File: src/rtl/sr_flag_arbiter.sv
// sr_flag_arbiter: round-robin owner of a shared bank of set/reset flags.
// Requesters post "set/clear flag idx" commands. One command is granted at a
// time with a single-cycle GNT pulse. It is latched, then applied to FLAGS.
// Clear (CLR_ALL) dominates a coincident set, as in an SR flop with S=R=1.
//
// Handshake: a requester holds REQ/SET/IDX stable until it samples GNT high,
// and drops REQ no later than the following cycle. A REQ still high when the
// FSM is back in IDLE is a new command. GNT is a one-cycle pulse, never
// back-to-back, and exactly one bit is high while the FSM is in GRANT.
module sr_flag_arbiter #(
  parameter int NREQ  = 4,
  parameter int NFLAG = 8,
  parameter int IW    = 3
) (
  input  logic                 CLK,
  input  logic                 RST,
  input  logic [NREQ-1:0]      REQ,
  input  logic [NREQ-1:0]      SET,
  input  logic [NREQ*IW-1:0]   IDX,
  input  logic                 CLR_ALL,
  output logic [NREQ-1:0]      GNT,
  output logic                 BUSY,
  output logic [2:0]           LAST_ID,
  output logic [NFLAG-1:0]     FLAGS,
  output logic [NFLAG-1:0]     FLAGS_BAR,
  output logic [1:0]           DBG_STATE,
  output logic [2:0]           DBG_PRI
);

  localparam logic [1:0] ST_IDLE  = 2'd0;
  localparam logic [1:0] ST_GRANT = 2'd1;
  localparam logic [1:0] ST_APPLY = 2'd2;

  logic [1:0]       state;
  logic [2:0]       pri;
  logic             cmd_set;
  logic [IW-1:0]    cmd_idx;

  logic             arb_found;
  logic [2:0]       arb_win;
  logic             arb_set;
  logic [IW-1:0]    arb_idx;
  logic [3:0]       arb_c;
  logic [2:0]       pri_nxt;
  logic [NFLAG-1:0] flags_nxt;

  // Round-robin search starting at pri, wrapping modulo NREQ; first REQ wins.
  always_comb begin
    arb_found = 1'b0;
    arb_win   = '0;
    arb_set   = 1'b0;
    arb_idx   = '0;
    arb_c     = '0;
    for (int i = 0; i < NREQ; i++) begin
      arb_c = {1'b0, pri} + 4'(i);
      if (arb_c >= 4'(NREQ)) arb_c = arb_c - 4'(NREQ);
      for (int k = 0; k < NREQ; k++) begin
        if (!arb_found && (arb_c == 4'(k)) && REQ[k]) begin
          arb_found = 1'b1;
          arb_win   = 3'(k);
          arb_set   = SET[k];
          arb_idx   = IDX[k*IW +: IW];
        end
      end
    end
  end

  // Priority moves to the requester just after the winner.
  always_comb begin
    if (arb_win == 3'(NREQ - 1)) pri_nxt = 3'd0;
    else                         pri_nxt = arb_win + 3'd1;
  end

  // Sequencer: arbitrate in IDLE, pulse GNT in GRANT, write flags leaving APPLY.
  always_ff @(posedge CLK or posedge RST) begin
    if (RST) begin
      state   <= ST_IDLE;
      pri     <= '0;
      cmd_set <= 1'b0;
      cmd_idx <= '0;
      GNT     <= '0;
      LAST_ID <= '0;
    end else begin
      case (state)
        ST_IDLE: begin
          GNT <= '0;
          if (arb_found) begin
            state   <= ST_GRANT;
            cmd_set <= arb_set;
            cmd_idx <= arb_idx;
            GNT     <= {{(NREQ-1){1'b0}}, 1'b1} << arb_win;
            LAST_ID <= arb_win;
            pri     <= pri_nxt;
          end
        end
        ST_GRANT: begin
          state <= ST_APPLY;
          GNT   <= '0;
        end
        ST_APPLY: begin
          state <= ST_IDLE;
          GNT   <= '0;
        end
        default: begin
          state <= ST_IDLE;
          GNT   <= '0;
        end
      endcase
    end
  end

  // Next flag value: clear-all dominates, else APPLY writes the latched bit.
  // An index at or above NFLAG matches no bit, so that write is dropped.
  always_comb begin
    flags_nxt = FLAGS;
    if (CLR_ALL) begin
      flags_nxt = '0;
    end else if (state == ST_APPLY) begin
      for (int f = 0; f < NFLAG; f++) begin
        if (cmd_idx == IW'(f)) flags_nxt[f] = cmd_set;
      end
    end
  end

  // Flag register.
  always_ff @(posedge CLK or posedge RST) begin
    if (RST) FLAGS <= '0;
    else     FLAGS <= flags_nxt;
  end

  assign FLAGS_BAR = ~FLAGS;
  assign BUSY      = (state != ST_IDLE);
  assign DBG_STATE = state;
  assign DBG_PRI   = pri;

endmodule

File: config.mk
export PLATFORM = asap7
export DESIGN_NAME = sr_flag_arbiter
export DESIGN_NICKNAME = d
export VERILOG_FILES = /design/src/rtl/sr_flag_arbiter.sv
export SDC_FILE = /design/constraint.sdc
export NUM_CORES = 1
export LEC_CHECK = 0
export BUFFER_PORTS_ARGS = -buffer_cell BUFx2_ASAP7_75t_R
export CORE_AREA = 1 1 7.2 7.4
export CORNER = TC
export DETAILED_ROUTE_END_ITERATION = 8
export DIE_AREA = 0 0 8.2 8.4
export GPL_ROUTABILITY_DRIVEN = 1
export PLACE_DENSITY = 0.79
export REMOVE_ABC_BUFFERS = 1
export SLEW_MARGIN = 25
export SYNTH_ARGS = -nofsm -noshare
export SYNTH_HDL_FRONTEND = slang
export SYNTH_SLANG_ARGS = --single-unit
File: constraint.sdc
# times in ps, capacitances in fF
create_clock -name CLK -period 590 [get_ports CLK]
set_clock_uncertainty 5 [all_clocks]
set_input_delay 118 -clock CLK [delete_from_list [all_inputs] [get_ports CLK]]
set_output_delay 118 -clock CLK [all_outputs]
set_load 5 [all_outputs]
File: asap7_excerpts/config.mk
# Excerpt of asap7/config.mk
# A value set with ?= is a default, which the design's own settings replace.
export DONT_USE_CELLS          = *x1p*_ASAP7* *xp*_ASAP7*
export DONT_USE_CELLS          += SDF* ICG*
export IO_PLACER_H             ?= M4
export IO_PLACER_V             ?= M5
export PLACE_DENSITY ?= 0.60
export MIN_ROUTING_LAYER       ?= M2
export MIN_CLK_ROUTING_LAYER   ?= M4
export MAX_ROUTING_LAYER       ?= M7
File: asap7_excerpts/tech.lef
# Excerpt of asap7/lef/asap7_tech_1x_201209.lef
LAYER M2
  TYPE ROUTING ;
  DIRECTION HORIZONTAL ;
  WIDTH 0.018 ;
  PITCH 0.045 0.036 ;
END M2
LAYER M3
  TYPE ROUTING ;
  DIRECTION VERTICAL ;
  PITCH 0.036 ;
  WIDTH 0.018 ;
END M3
LAYER M4
  TYPE ROUTING ;
  DIRECTION HORIZONTAL ;
  PITCH 0.048 ;
  WIDTH 0.024 ;
END M4
LAYER M5
  TYPE ROUTING ;
  DIRECTION VERTICAL ;
  PITCH 0.048 ;
  WIDTH 0.024 ;
END M5
LAYER M6
  TYPE ROUTING ;
  DIRECTION HORIZONTAL ;
  PITCH 0.064 ;
  WIDTH 0.032 ;
END M6
LAYER M7
  TYPE ROUTING ;
  DIRECTION VERTICAL ;
  PITCH 0.064 ;
  WIDTH 0.032 ;
  TYPE ROUTING ;
  DIRECTION VERTICAL ;
END M7
# Excerpt of asap7/lef/asap7sc7p5t_28_R_1x_220121a.lef
SITE asap7sc7p5t
  CLASS CORE ;
  SIZE 0.054 BY 0.270 ;
END asap7sc7p5t
File: asap7_excerpts/setRC.tcl
# Excerpt of asap7/setRC.tcl
# Resistance in kohm and capacitance in fF, per um of wire. Final timing uses extracted values instead.
set_layer_rc -layer M2 -resistance 4.62311E-02 -capacitance 1.84542E-01
set_layer_rc -layer M3 -resistance 3.63251E-02 -capacitance 1.53955E-01
set_layer_rc -layer M4 -resistance 2.03083E-02 -capacitance 1.89434E-01
set_layer_rc -layer M5 -resistance 1.93005E-02 -capacitance 1.71593E-01
set_layer_rc -layer M6 -resistance 1.18619E-02 -capacitance 1.76146E-01
set_layer_rc -layer M7 -resistance 1.25311E-02 -capacitance 1.47030E-01
set_wire_rc -signal -resistance 3.23151E-02 -capacitance 1.73323E-01
set_wire_rc -clock -resistance 5.13971E-02 -capacitance 1.44549E-01
File: asap7_excerpts/cells.lib
/* Parts of the Liberty data used for synthesis and timing (excerpt, values as in the source).
   Cells: for some kinds of gate, the type with the most instances after synthesis of run 1. It also
   covers part of the worst setup path after layout of run 1. Some of that path's arcs have their
   delay table, in full. Further tables are examples, with their first few index points only. Units
   and nominal conditions, the same in each file, are given once. Everything else is left out. */
/* asap7/lib/NLDM/asap7sc7p5t_AO_RVT_TT_nldm_211120.lib.gz */
library (asap7sc7p5t_AO_RVT_TT_nldm_211120) {
  delay_model : table_lookup;
  capacitive_load_unit (1,ff);
  leakage_power_unit : "1pW";
  time_unit : "1ps";
  voltage_unit : "1V";
  input_threshold_pct_fall : 50;
  input_threshold_pct_rise : 50;
  nom_temperature : 25;
  nom_voltage : 0.7;
  output_threshold_pct_fall : 50;
  output_threshold_pct_rise : 50;
  slew_lower_threshold_pct_fall : 10;
  slew_lower_threshold_pct_rise : 10;
  slew_upper_threshold_pct_fall : 90;
  slew_upper_threshold_pct_rise : 90;
  operating_conditions (PVT_0P7V_25C) {
    process : 1;
    temperature : 25;
    voltage : 0.7;
  }
  cell (AO21x1_ASAP7_75t_R) {
    area : 0.08748;
    leakage_power () {
      value : 121.333;
    }
    pin (Y) {
      direction : output;
      function : "(A1 * A2) + (B)";
    }
    pin (A1) {
      direction : input;
      capacitance : 0.556025;
    }
    pin (A2) {
      direction : input;
      capacitance : 0.57002;
    }
    pin (B) {
      direction : input;
      capacitance : 0.570737;
    }
  }
}
/* asap7/lib/NLDM/asap7sc7p5t_INVBUF_RVT_TT_nldm_220122.lib.gz */
library (asap7sc7p5t_INVBUF_RVT_TT_nldm_211120) {
  lu_table_template (delay_template_7x7_x1) {
    variable_1 : input_net_transition;
    variable_2 : total_output_net_capacitance;
  }
  cell (BUFx2_ASAP7_75t_R) {
    area : 0.0729;
    pin (Y) {
      direction : output;
      function : "A";
      timing () {
        related_pin : "A";
        timing_sense : positive_unate;
        timing_type : combinational;
        cell_rise (delay_template_7x7_x1) {
          index_1 ("5, 10, 20, 40, 80, 160, 320");
          index_2 ("1.44, 2.88, 5.76, 11.52, 23.04, 46.08, 92.16");
          values ( \
            "17.1391, 20.4947, 26.5415, 38.1179, 60.9729, 106.576, 197.685", \
            "18.9382, 22.2233, 28.3809, 39.8884, 62.7182, 108.327, 199.436", \
            "22.2077, 25.515, 31.5351, 43.0399, 65.9169, 111.526, 202.637", \
            "27.6291, 31.04, 37.1229, 48.6769, 71.4952, 117.088, 208.215", \
            "34.9755, 38.488, 44.615, 56.2311, 79.1033, 124.755, 215.846", \
            "44.65, 48.4698, 54.6971, 66.3408, 89.2373, 135.164, 226.117", \
            "56.8816, 61.3067, 67.9985, 79.7046, 102.412, 148.057, 239.265" \
          );
        }
      }
    }
    pin (A) {
      direction : input;
      capacitance : 0.534279;
    }
  }
  cell (INVx1_ASAP7_75t_R) {
    area : 0.04374;
    leakage_power () {
      value : 51.1588;
    }
    pin (Y) {
      direction : output;
      function : "!A";
    }
    pin (A) {
      direction : input;
      capacitance : 0.619928;
    }
  }
  cell (INVx8_ASAP7_75t_R) {
    area : 0.1458;
    pin (Y) {
      direction : output;
      function : "!A";
      timing () {
        related_pin : "A";
        timing_sense : negative_unate;
        timing_type : combinational;
        cell_rise (delay_template_7x7_x1) {
          index_1 ("5, 10, 20, 40, 80, 160, 320");
          index_2 ("5.76, 11.52, 23.04, 46.08, 92.16, 184.32, 368.64");
          values ( \
            "6.83401, 9.82916, 15.739, 27.4187, 50.779, 97.5092, 190.94", \
            "8.65449, 11.6337, 17.5289, 29.3128, 52.6011, 99.2426, 192.692", \
            "11.387, 15.2391, 21.3323, 32.9357, 56.2573, 102.809, 196.288", \
            "15.2626, 20.4394, 28.3252, 40.4051, 63.6199, 110.227, 203.79", \
            "20.4107, 27.5609, 38.6323, 54.6143, 78.9494, 125.383, 219.343", \
            "27.4588, 37.3841, 52.7271, 74.8009, 106.972, 155.687, 248.742", \
            "37.3499, 50.9931, 71.4533, 102.503, 146.996, 211.451, 308.87" \
          );
        }
      }
    }
    pin (A) {
      direction : input;
      capacitance : 4.61057;
    }
  }
}
/* asap7/lib/NLDM/asap7sc7p5t_SEQ_RVT_TT_nldm_220123.lib */
library (asap7sc7p5t_SEQ_RVT_TT_nldm_220123) {
  power_lut_template (passive_power_template_7x1) {
    variable_1 : input_transition_time;
  }
  cell (DFFASRHQNx1_ASAP7_75t_R) {
    area : 0.37908;
    leakage_power () {
      value : 288.555;
    }
    pin (QN) {
      direction : output;
      function : "IQN";
    }
    pin (CLK) {
      direction : input;
      capacitance : 0.462899;
      internal_power () {
        when : "(!D * !RESETN * !SETN * !QN)";
        rise_power (passive_power_template_7x1) {
          index_1 ("5, 10, 20");
          values ( \
            "0.267014, 0.264108, 0.259228" \
          );
        }
      }
    }
    pin (D) {
      direction : input;
      capacitance : 0.561679;
    }
    pin (RESETN) {
      direction : input;
      capacitance : 0.73979;
    }
    pin (SETN) {
      direction : input;
      capacitance : 1.07945;
    }
    ff (IQN,IQNN) {
      clear : "!SETN";
      clocked_on : "CLK";
      next_state : "!D";
      preset : "!RESETN";
    }
  }
}
/* asap7/lib/NLDM/asap7sc7p5t_SIMPLE_RVT_TT_nldm_211120.lib.gz */
library (asap7sc7p5t_SIMPLE_RVT_TT_nldm_211120) {
  cell (AND4x1_ASAP7_75t_R) {
    area : 0.10206;
    leakage_power () {
      value : 92.1278;
    }
    pin (Y) {
      direction : output;
      function : "(A * B * C * D)";
    }
    pin (A) {
      direction : input;
      capacitance : 0.59462;
    }
    pin (B) {
      direction : input;
      capacitance : 0.552521;
    }
    pin (C) {
      direction : input;
      capacitance : 0.549304;
    }
    pin (D) {
      direction : input;
      capacitance : 0.567779;
    }
  }
  cell (OR3x1_ASAP7_75t_R) {
    area : 0.08748;
    leakage_power () {
      value : 98.7865;
    }
    pin (Y) {
      direction : output;
      function : "(A) + (B) + (C)";
    }
    pin (A) {
      direction : input;
      capacitance : 0.591509;
    }
    pin (B) {
      direction : input;
      capacitance : 0.553062;
    }
    pin (C) {
      direction : input;
      capacitance : 0.553348;
    }
  }
}
Yosys cells after proc, flatten, opt, wreduce, memory -nomap -nowiden
Index checks and enable logic that the tools add are counted.
{ "totals": {"out_inout_bits": 29, "word_cells": 204, "register_bits": 24} }
{ "classes": {"bitwise": 1, "n_reduce_logical": 71, "shift": 1, "addsub": 8, "muxes": 82, "eq_ne": 23, "n_lt_le_gt_ge": 4} }
{ "ops": {"columns": ["operator", "n"], "rows": [
  ["3-bit two-way mux", 31],
  ["1-bit two-way mux", 41],
  ["4-bit by 2-bit equality test with 1-bit output, second input constant", 8],
  ["1-bit logical AND", 31],
  ["4-bit two-way mux", 6],
  ["2-bit nonzero test", 10],
  ["2-bit AND reduction", 9],
  ["4-bit by 1-bit equality test with 1-bit output, second input constant", 4],
  ["4-bit zero test", 4],
  ["8-bit two-way mux", 2],
  ["1-bit zero test", 15],
  ["3-bit equality test, second input constant", 4],
  ["4-bit by 3-bit greater-or-equal comparator with 1-bit output, second input constant", 3],
  ["4-bit by 3-bit subtractor with 4-bit output, second input constant", 3],
  ["3-bit by 2-bit equality test with 1-bit output, second input constant", 3],
  ["3-bit by 2-bit adder with 4-bit output, second input constant", 2],
  ["8-bit inverter", 1],
  ["3-bit by 1-bit adder with 4-bit output, second input constant", 1],
  ["2-bit one-hot mux with 2 select lines", 1],
  ["1-bit by 3-bit << shifter with 4-bit output, first input constant", 1],
  ["3-bit by 3-bit subtractor with 4-bit output, second input constant", 1],
  ["3-bit by 1-bit adder with 3-bit output, second input constant", 1],
  ["3-bit by 1-bit equality test with 1-bit output, second input constant", 1],
  ["3-bit greater-or-equal comparator, second input constant", 1],
  ["other kinds (6)", 6]
]} }

Longest topological paths before layout
Gate-level depths: netlist of run 1.
{ "depth": {"word_depth": 68, "depth_mapped": 7, "ltp_nobuf": 5} }

Least setup slack after synthesis of run 1
No wires, ideal clock.
{ "synth_path": {"kind": "in2reg", "from": "input REQ[0]", "to": "register cmd_idx[2]", "cell_stages": 7, "arrival_ps": 264.1, "required_time_ps": 557.3, "setup_time_ps": 27.7, "setup_slack_ps": 293.1, "n_path_buf": 2, "path_cell_list": "BUFx6f NOR2x1 AO21x1 BUFx3 NOR2x1 OA211x2 AOI22x1"} }
{ "synth_between": {"elab_chain_cells": 63} }
{ "synth_rtl": {"columns": ["item", "line", "source"], "rows": [
  ["from (decl)", "17", "input logic [NREQ-1:0] REQ,"],
  ["1-bit logical AND", "58", "if (!arb_found && (arb_c == 4'(k)) && REQ[k]) begin"],
  ["1-bit two-way mux", "58", null],
  ["1-bit zero test", "58", null],
  ["1-bit logical AND (2 in a row)", "58", null],
  ["1-bit two-way mux", "58", null],
  ["1-bit zero test", "58", null],
  ["1-bit logical AND (2 in a row)", "58", null],
  ["1-bit two-way mux", "58", null],
  ["[43 not listed]", null, null],
  ["1-bit two-way mux", "58", null],
  ["1-bit zero test", "58", null],
  ["1-bit logical AND (2 in a row)", "58", null],
  ["1-bit two-way mux", "58", null],
  ["1-bit zero test", "58", null],
  ["1-bit logical AND (2 in a row)", "58", null],
  ["1-bit two-way mux", "58", null],
  ["2-bit AND reduction (no line)", null, null],
  ["to (signal assigned)", "90", "cmd_idx <= arb_idx;"],
  ["to (decl)", "37", "logic [IW-1:0] cmd_idx;"]
]} }
Parallel ways exist; a longest one is shown, timed or not.
A chain may end at the register's enable or synchronous reset.

Worst setup path in the final report of run 1
{ "layout_path": {"from": "register pri[1] (netlist: DBG_PRI[1])", "to": "output DBG_PRI[1]"} }
{ "layout_rtl": {"columns": ["item", "line", "source"], "rows": [
  ["from (decl)", "35", "logic [2:0] pri;"],
  ["from (signal assigned)", "93", "pri <= pri_nxt;"],
  ["to (decl)", "27", "output logic [2:0] DBG_PRI"]
]} }
No word-level cell between the ends.

Use of the excerpt's cells after synthesis of run 1
{ "synth_cells_by_type": {"columns": ["cell", "n", "total_area_um2"], "rows": [
  ["INVx1", 26, 1.137],
  ["DFFASRHQNx1", 22, 8.340],
  ["OR3x1", 12, 1.050],
  ["AO21x1", 11, 0.962],
  ["AND4x1", 7, 0.714],
  ["BUFx2", 6, 0.437],
  ["INVx8", 2, 0.292],
  ["other types (23)", 59, 6.940],
  ["total", 145, 19.873]
]} }

Worst setup path after layout of run 1, arc by arc
With extracted wires. A load is pins plus wire; the timer also models wire resistance, so a delay can differ from the table's value at that load.
{ "layout_launch": {"kind": "reg2out", "launch_clock_arrival_ps": 47.9} }
{ "layout_path_arcs": {"columns": ["cell", "arc", "edges", "input_wire_delay_ps", "in_slew_ps", "fanout", "load_cap_fF", "cell_delay_ps"], "rows": [
  ["DFFASRHQNx1", "CLK to QN", "rise to fall", 0.0, 38.5, 7, 11.36, 111.3],
  ["INVx8", "A to Y", "fall to rise", 1.2, 95.9, 6, 4.61, 20.2],
  ["BUFx2", "A to Y", "rise to rise", 0.2, 23.7, 1, 5.16, 31.0]
]} }
{ "layout_capture": {"arrival_ps": 212.4, "required_time_ps": 467.0, "setup_slack_ps": 254.6} }

==> results of run 1 <==
-- placed cells by master (no fill, tap or decap), types with 3 or more instances in the layout --
cell / n
AND3x1: 3
OR3x1: 12
AO222x2: 3
NOR2x1: 5
AND4x1: 7
TIEHIx1: 22
AOI21x1: 4
INVx1: 26
BUFx2: 52
OAI21x1: 5
AO21x1: 11
AND2x2: 4
DFFASRHQNx1: 22
OA21x2: 6
AOI211x1: 4
-- worst max-delay path by stage --
stage / startpoint / endpoint / slack [ps] / depth (start not counted)
after global placement: REQ[0] / cmd_idx[2] / 264 / 6
after floorplan: REQ[0] / cmd_idx[2] / 300 / 5
after detailed placement: REQ[0] / cmd_idx[2] / 258 / 6
final: DBG_PRI[1] / DBG_PRI[1] / 255 / 2
after CTS: DBG_PRI[1] / DBG_PRI[1] / 254 / 2
after global routing: DBG_PRI[1] / DBG_PRI[1] / 247 / 2
-- cell families after synthesis --
| kind of cell | Yosys count |
|---|---|
| buffers and inverters | 42 |
| AO/OA/AOI/OAI | 41 |
| AND/OR/NAND/NOR | 38 |
| other | 2 |
| flip-flops | 22 |
-- report_power, final --
group,switching (W),internal (W)
Sequential,0.0000260,0.0000582
Combinational,0.0000739,0.0000526
Clock,0.0000139,0.00000601
-- cell type report --
| class | instances | area [um2] |
|---|---|---|
| fillers | 208 | 13.6 |
| multi-input cells | 79 | 8.50 |
| flip-flops and latches | 22 | 8.34 |
| repair buffers | 49 | 3.57 |
| inverters | 29 | 1.49 |
| well taps | 46 | 1.34 |
| tie cells | 24 | 1.05 |
| clock buffers | 3 | 0.219 |
| clock inverters | 1 | 0.0729 |
-- critical path: stages (launching register included) --
cell	delay (ps)
DFFASRHQNx1	111
INVx8	20
BUFx2	31
-- per-layer routing --
layer	up-vias	GRT usage, %	share of wire (%)
M6	0	0	0
M1	590	-	-
M7	-	0	0
M4	25	3.48	14
M2	804	15.1	32
M3	125	15.8	49
M5	0	2.00	4.4
-- through the flow --
step / worst slack (ps) / area, um2 / hold slack [ps] / power (W)
final: 255 / 24.6 / 59.3 / 0.000231
after floorplan: 300 / 19.4 / 55.3 / 0.000182
after global routing: 247 / 24.6 / 61.1 / 0.000240
after CTS: 254 / 24.6 / 60.3 / 0.000232
after detailed placement: 258 / 24.3 / 61.7 / 0.000212
after global placement: 264 / 24.3 / 61.0 / 0.000210
-- flip-flops by register name, summed over array words and instances, names as in the netlist --
signal,flops
DBG_STATE,2
cmd_set,1
cmd_idx,3
GNT,4
FLAGS,8
DBG_PRI,2
LAST_ID,2
==> summary.md, run 1 <==
| Metric | Value |
|---|---|
| FP Rows | `23` |
| Total grt overflow | `0` |
| Total track usage | `approximately 7.4%` |
| Post-CTS setup buffers | `0` |
| Vias in the first global route | `around 1,500` |
| Worst Hold Path EP | `cmd_idx[2]` |
| DP Wirelength | `333 um` |
| Clock Latency Late Sink | `roughly 50 ps` |
| Ant diodes | `0` |
| Post-synthesis simple-gate area fraction | `a little under a fifth` |
| Fin util | `~64%` |
| Worst Setup Start Kind | `flop` |
| Share of cells above drive strength 1 | `36.2%` |
| Root buffer cell | `BUFx2` |
| First-pass GRT wire length | `around 660 um` |
| Vias per inst | `slightly above 6` |
| Synthesized cell area | `19.9 um2` |
| Period utilization | `56.8%` |
| Synth top area share | `approximately two fifths` |
| Reg2reg end | `cmd_idx[2]` |
| Async set-reset flop share out of synthesis | `between 90% and 100%` |
| Total clock buffers created by CTS | `3` |
| First-pass DRT Iterations | `5` |
| CTS tree | `done` |
| HP Start | `cmd_idx[2]` |
| Synth Instances | `145` |
| ANT nets after route | `0` |
| Final hold vios | `0` |
| Initial DRC Count | `29` |
| Largest cells by area after synthesis | `DFFASRHQNx1 (42%), INVx1 (5.7%), OR3x1 (5.3%), AO21x1 (4.8%), AND4x1 (3.6%)` |
| Compound-Gate Fraction of Synth Area | `around a quarter` |
| Setup TNS | `0 ps` |
| Post-CTS Hold Buffers | `0` |
| Post-synth top area cell | `DFFASRHQNx1` |
| Post-synthesis adder-cell area fraction | `0%` |
| Vias | `between 1,500 and 2,000` |
| Clock-pin slew on the worst setup and hold paths | `slightly below 40 ps` |
| Final nets | `231` |
| R2r worst-path depth | `5` |
| CP arrival | `about 210 ps` |
| Syn_area_per_cell | `approximately 0.14 um2` |
| P_leak | `16.4 nW` |
| Flops & latches, synth | `22` |
| Gpl congestion | `between 0.4 and 0.5` |
| Top-count cell post-synth | `INVx1` |
| Final min period | `about 340 ps` |
| Max-cap violations | `0` |
| Buffers on Ports | `49` |
| Setup CP Type | `reg -> out` |
| Final cell count without fillers | `253` |
| DRT Wirelength | `between 400 and 500 um` |
| H-tree depth | `1` |
| Wl on M2 | `approximately 130 um` |
| Post-DR wirelength/cell | `~1.6 um` |
| M3 WL | `approximately 200 um` |
| Sequential area share after synthesis | `a little over two fifths` |
| Worst-Margin Slew | `approximately 190 ps` |
| Maximum clock rate | `roughly 3000 MHz` |
| Clk sinks | `22` |
| Outcome | `complete, no violations` |
| Required time worst endpoint | `between 400 and 500 ps` |
| R2r setup slk | `312 ps` |
| Largest net degree at the start of global routing | `23` |
| Post-synth top flop | `DFFASRHQNx1` |
| Hold Crit Class | `reg -> reg` |
| FF-to-FF Start | `DBG_STATE[1]` |
| Starting Density | `roughly half` |
| Peak supply drop | `0.00257 V` |
| Xor and xnor area share after synthesis | `0%` |
| Core Region | `between 30 and 40 um2` |
| Final max-slew violation count | `0` |
| Cell count after placement | `249` |
| DRC | `0` |
| Critical Path End Type | `output pin` |
| Largest family of logic cells by synthesized area | `compound AO/OA/AOI/OAI gates` |
| Critical path peak fanout | `7` |
| Synthesis-to-finish area growth | `23.7%` |
| Max Root-Sink Buffers | `2` |
| DIE AREA | `68.9 um2` |
| Unrepaired setup endpoints after global routing | `no` |
| Die H | `roughly 8.4 um` |
| Number of synthesis warnings | `1` |
| Netlist cell types | `30` |
| Die X | `~8.2 um` |
| Post-CTS Resized | `0` |
| Final setup fails | `0` |
| Hold depth | `1` |
| Rel. slew slack | `between 40% and 50%` |
| M4 WL post-DR | `55 um` |
| PD cells | `around 9400 nW/um2` |
| IO Pins | `52` |
| Top post-synthesis cells by count | `INVx1 (26), DFFASRHQNx1 (22), OR3x1 (12), AO21x1 (11), AND4x1 (7)` |
Note: power is estimated with default switching activity, not from simulation.
==> run 2: changes to the inputs <==
Settings changed: CORE_AREA 1 1 7.2 7.4 to 1 1 7.4 7.6, DIE_AREA 0 0 8.2 8.4 to 0 0 8.4 8.6, PLACE_DENSITY 0.79 to 0.74.
Clock period 590 ps to 335 ps, I/O delays scaled along.
==> run 2 against run 1 <==
Net effect: count of clock-buffer cells in the layout is the same; utilization shrank 4.8 points; worst setup slack got worse by 200 ps; critical path depth is the same; clock power up 55%; sequential share of layout area barely moved; global-route usage fell by 0.43 points; via count down 1.6%; routed wire length fell by 7.7%; largest power group unchanged; non-clock buffer count unchanged.
==> summary.md, run 2 (synthesis gave the netlist of run 1 again) <==
| Metric | Value |
|---|---|
| Register share of total power | `36.8%` |
| Worst Setup Start Kind | `flop` |
| Synthesis-to-finish area growth | `23.6%` |
| Setup TNS | `0 ps` |
| H-tree depth | `1` |
| Sw Pwr | `0.000196 W` |
| Buffers on Ports | `49` |
| Total grt overflow | `0` |
| Clock power share | `between 7 and 8%` |
| First-pass DRT Iterations | `2` |
| Period utilization | `a little over four fifths` |
| Clock-pin slew on the worst setup and hold paths | `around 35 ps` |
| FP Rows | `24` |
| PD cells | `about 16,000 nW/um2` |
| Reg2reg end | `cmd_idx[1]` |
| Post-CTS setup buffers | `0` |
| Most frequent cells in the layout | `BUFx2 (52), INVx1 (26), DFFASRHQNx1 (22), TIEHIx1 (22), OR3x1 (12)` |
| Hold Crit Class | `in -> reg` |
| Hold depth | `2` |
| Die X | `~8.4 um` |
| DIE AREA | `about 72 um2` |
| Post-CTS Hold Buffers | `0` |
| Peak supply drop | `0.00261 V` |
| ANT nets after route | `0` |
| Final max-slew violation count | `0` |
| Vias per inst | `around 6` |
| Largest net degree at the start of global routing | `23` |
| Outcome | `complete, no violations` |
| Gpl congestion | `around 0.52` |
| Commonest non-fill, non-tap cell in the layout | `BUFx2` |
| Root buffer cell | `BUFx2` |
| Rel. slew slack | `~44%` |
| Vias | `between 1,500 and 2,000` |
| R2r setup slk | `between 50 and 60 ps` |
| Multi-input logic area | `8.50 um2` |
| Final nets | `roughly 230` |
| Share of cells above drive strength 1 | `between 30 and 40%` |
| Maximum clock rate | `between 3000 and 4000 MHz` |
| Required time worst endpoint | `approximately 260 ps` |
| Clock Latency Late Sink | `around 47 ps` |
| P_int | `roughly 0.00020 W` |
| M3 global-route usage | `between 10 and 15%` |
| Switch share | `49.0%` |
| GR peak layer | `M2` |
| CP Launch Point | `DBG_PRI[1]` |
| Unrepaired setup endpoints after global routing | `no` |
| Ant diodes | `0` |
| Critical path peak fanout | `7` |
| M2 Resource Use GR | `approximately 14%` |
| Final min period | `between 200 and 300 ps` |
| Cell count after placement | `251` |
| Hold_ws | `30.4 ps` |
| Initial DRC Count | `46` |
| Critical Path End Type | `output pin` |
| First-pass GRT wire length | `~660 um` |
| Worst Hold Path EP | `FLAGS[7]` |
| Starting Density | `between 40% and 50%` |
| DP Wirelength | `approximately 310 um` |
| CP arrival | `approximately 210 ps` |
| Worst-Margin Slew | `between 150 and 200 ps` |
| R2r worst-path depth | `5` |
| Largest regs | `FLAGS x8, GNT x4, cmd_idx x3` |
| Max-cap violations | `0` |
| Logic gate share of total power | `55.4%` |
| Max Root-Sink Buffers | `2` |
| Post-CTS Resized | `0` |
| Final setup fails | `0` |
| FF/Latch Area | `about 8.3 um2` |
| HP Start | `CLR_ALL` |
| DRT Wirelength | `approximately 370 um` |
| Final cell count without fillers | `254` |
| Fillers | `241` |
| IO Pins | `52` |
| Fin util | `between 50% and 60%` |
| Final hold vios | `0` |
| Post-DP Area | `~24 um2` |
| Post-DR wirelength/cell | `approximately 1.5 um` |
| Vias in the first global route | `between 1,000 and 1,500` |
| Total track usage | `approximately 7%` |
| FF-to-FF Start | `DBG_PRI[1]` |
| Setup CP Type | `reg -> out` |
| Total clock buffers created by CTS | `3` |
| Core Region | `between 40 and 50 um2` |
| P_leak | `about 16 nW` |
| Number of flip-flops under the largest register name | `8` |
| CTS tree | `done` |
| Final instance area | `24.6 um2` |
| Die H | `between 8 and 9 um` |
| DRC | `0` |
| M4 Track Usage GR | `approximately 3.2%` |
| Clk sinks | `22` |
| Biggest register | `FLAGS` |
[run 2: final cells by class]
cell class / count / area share (%)
well taps: 48 / 5.70
flip-flops and latches: 22 / 33.9
multi-input cells: 79 / 34.6
inverters: 29 / 6.05
clock buffers: 3 / 0.890
tie cells: 24 / 4.27
repair buffers: 49 / 14.5
[run 2: how the worst max path moves through the flow]
stage                            end  cells after the start  slack (ps)
final                     DBG_PRI[1]                      2          51
after global routing      DBG_PRI[1]                      2          44
after global placement    cmd_idx[2]                      6          60
after detailed placement  cmd_idx[2]                      6          56
after CTS                 DBG_PRI[1]                      2          51
after floorplan           cmd_idx[2]                      5          65
[run 2: per-layer routing]
layer	routed length [um]	share of wire (%)
M7	0	0
M6	0	0
M5	18	4.8
M4	43	11
M3	189	51
M2	123	33
[run 2: critical path, cell delays in order, from the launching register on]
cell and delay (ps):
DFFASRHQNx1 110, INVx8 20, BUFx2 31
[run 2: power by group through the flow]
stage / Sequential (W) / Combinational [W] / Clock, W
after global routing: 0.000151 / 0.000233 / 0.0000337
after global placement: 0.000149 / 0.000221 / 0
final: 0.000148 / 0.000222 / 0.0000311
after CTS: 0.000147 / 0.000223 / 0.0000316
after floorplan: 0.000150 / 0.000170 / 0
after detailed placement: 0.000149 / 0.000223 / 0
[run 2: per-stage QoR]
step,worst slack [ps],power (W)
2_1_floorplan,65.4,0.000321
3_3_place_gp,60.4,0.000370
3_5_place_dp,55.9,0.000372
4_1_cts,51.3,0.000402
5_1_grt,43.6,0.000417
6_report,50.9,0.000401
==> run 3: changes to the inputs <==
Settings changed: CORE_AREA 1 1 7.4 7.6 to 1 1 7.7 7.9, DIE_AREA 0 0 8.4 8.6 to 0 0 8.7 8.9, PLACE_DENSITY 0.74 to 0.72.
Clock period 335 ps to 245 ps, I/O delays scaled along.
==> run 3 against run 2 <==
Net effect: count of clock-buffer cells in the layout unchanged; die area grew 7.2%; final cell count rose by 6.7%; sequential cell count unchanged; hold slack worse by 21 ps; non-clock buffer count increased by 14; critical path type is now reg -> reg.
==> summary.md, run 3 (synthesis gave the netlist of run 1 again) <==
| Metric | Value |
|---|---|
| Required time worst endpoint | `between 200 and 300 ps` |
| Maximum clock rate | `slightly above 4000 MHz` |
| PD cells | `approximately 23,000 nW/um2` |
| CP Launch Point | `DBG_PRI[0]` |
| Commonest non-fill, non-tap cell in the layout | `BUFx2` |
| Final min period | `approximately 240 ps` |
| R2r setup slk | `approximately 2.5 ps` |
| Initial DRC Count | `16` |
| Peak supply drop | `0.00423 V` |
| Biggest register | `FLAGS` |
| Buffers on Ports | `around 50` |
| Number of flip-flops under the largest register name | `8` |
| FF-to-FF Start | `DBG_PRI[0]` |
| Total power | `0.000605 W` |
| CP Depth | `5` |
| Fin util | `between 50% and 60%` |
| Largest regs | `FLAGS x8, GNT x4, cmd_idx x3` |
| Clock power share | `under 10%` |
| Die X | `approximately 8.7 um` |
| Final max-slew violation count | `0` |
| Worst Setup Start Kind | `flop` |
| Wl on M2 | `~140 um` |
| Crit path to | `cmd_idx[2]` |
| CTS tree | `done` |
| Max Root-Sink Buffers | `2` |
| First-pass GRT wire length | `678 um` |
| Max-cap violations | `0` |
| IO Pins | `52` |
| DRC | `0` |
| Final nets | `roughly 250` |
| Unrepaired setup endpoints after global routing | `yes` |
| ANT nets after route | `0` |
| H-tree depth | `1` |
| Worst path max stage delay | `~88 ps` |
| Total track usage | `6.73%` |
| Outcome | `complete, no violations` |
| Gpl congestion | `roughly 0.5` |
| CP Buf/Inv Count | `1` |
| Crit-path leading delay family | `flip-flops` |
| Core Region | `~45 um2` |
| Root buffer cell | `BUFx2` |
| DIE AREA | `just under 80 um2` |
| DRT Wirelength | `roughly 420 um` |
| Logic gate share of total power | `62.6%` |
| Clock-pin slew on the worst setup and hold paths | `41 ps` |
| Vias | `1,604` |
| M3 WL | `~210 um` |
| CP cell instances | `INVx8 -> OR5x1 -> AO21x1 -> OA211x2 -> AOI22x1` |
| Reg2reg end | `cmd_idx[2]` |
| Sw Pwr | `0.000285 W` |
| Post-DR wirelength/cell | `between 1.5 and 2 um` |
| P_leak | `about 18 nW` |
| Switch share | `a little under half` |
| Starting Density | `44.3%` |
| R2r worst-path depth | `5` |
| Hold Crit Class | `in -> reg` |
| CP arrival | `between 200 and 300 ps` |
| Vias in the first global route | `about 1,500` |
| Post-DP Area | `25.3 um2` |
| Setup CP Type | `reg -> reg` |
| Die H | `about 8.9 um` |
| Clk sinks | `22` |
| Period utilization | `between 90% and 100%` |
| Critical path peak fanout | `6` |
| Synthesis-to-finish area growth | `31.4%` |
| M4 WL post-DR | `roughly 51 um` |
| Most frequent cells in the layout | `BUFx2 (50), INVx1 (24), DFFASRHQNx1 (22), TIEHIx1 (22), BUFx3 (14)` |
| Worst-Margin Slew | `around 87 ps` |
| DP Wirelength | `336 um` |
| Vias per inst | `5.92` |
| Largest net degree at the start of global routing | `23` |
| FP Rows | `25` |
| Clock Latency Late Sink | `about 50 ps` |
| Rel. slew slack | `roughly 73%` |
| Final setup fails | `0` |
| Register share of total power | `between 20% and 30%` |
| Final hold vios | `0` |
| First-pass DRT Iterations | `2` |
| Critical Path End Type | `flop` |
| Share of cells above drive strength 1 | `41.6%` |
| P_int | `approximately 0.00032 W` |
| Total clock buffers created by CTS | `3` |
| CP max stage cell | `DFFASRHQNx1` |
| Total grt overflow | `0` |
| Ant diodes | `0` |
| Final instance area | `26.1 um2` |
[run 3: stage by stage]
step | instances | setup TNS [ps] | hold slack [ps] | worst slack, ps
after global placement | 263 | 0 | 58.3 | 6.47
after detailed placement | 263 | 0 | 59.2 | 6.19
after global routing | 271 | -0.694 | 8.08 | -0.694
after floorplan | 154 | -100 | 38.6 | -24.6
after CTS | 269 | 0 | 8.32 | 2.01
final | 271 | 0 | 8.98 | 2.53
[run 3: repair_timing]
item | in CTS | in global routing
hold endpoints to repair | 0 | 0
resized for setup | 3 | 4
gates cloned | 0 | 0
pin swaps | 0 | 4
endpoints found under the setup margin | 3 | 6
setup buffers | 2 | 2
hold buffers | 0 | 0
[run 3: worst min path at each step]
stage / start / to / cells after the start / slack (ps)
after floorplan: CLR_ALL / FLAGS[3] / 1 / 39
after global placement: cmd_idx[2] / cmd_idx[2] / 1 / 58
after detailed placement: cmd_idx[2] / cmd_idx[2] / 1 / 59
after CTS: CLR_ALL / FLAGS[7] / 2 / 8
after global routing: CLR_ALL / FLAGS[7] / 2 / 8
final: CLR_ALL / FLAGS[7] / 2 / 9
[run 3: final cells by class]
class / count / area, um2
tie: 24 / 1.05
multi-input combinational: 79 / 8.51
clock inverter: 1 / 0.0729
tap: 50 / 1.46
fill: 277 / 18.7
inverter: 29 / 1.52
timing repair buffer: 63 / 4.94
sequential: 22 / 8.34
clock buffer: 3 / 0.219
[run 3: worst register-to-register path: stages, from the launching register on]
cell and delay (ps):
DFFASRHQNx1 88, INVx8 14, OR5x1 43, AO21x1 21, OA211x2 38, AOI22x1 15
[run 3: per-layer routing]
layer / GRT usage, % / up-vias / share of wire [%]
M1: - / 618 / -
M2: 14.3 / 852 / 35
M3: 13.7 / 113 / 49
M6: 0 / 0 / 0
M4: 3.01 / 21 / 12
M7: 0 / - / 0
M5: 1.64 / 0 / 3.1
[run 3: power by group through the flow]
stage	registers [W]	logic, W	clock network [W]
after global routing	0.000181	0.000395	0.0000514
after detailed placement	0.000183	0.000356	0
final	0.000178	0.000379	0.0000482
after global placement	0.000182	0.000354	0
after floorplan	0.000206	0.000233	0
after CTS	0.000178	0.000368	0.0000492
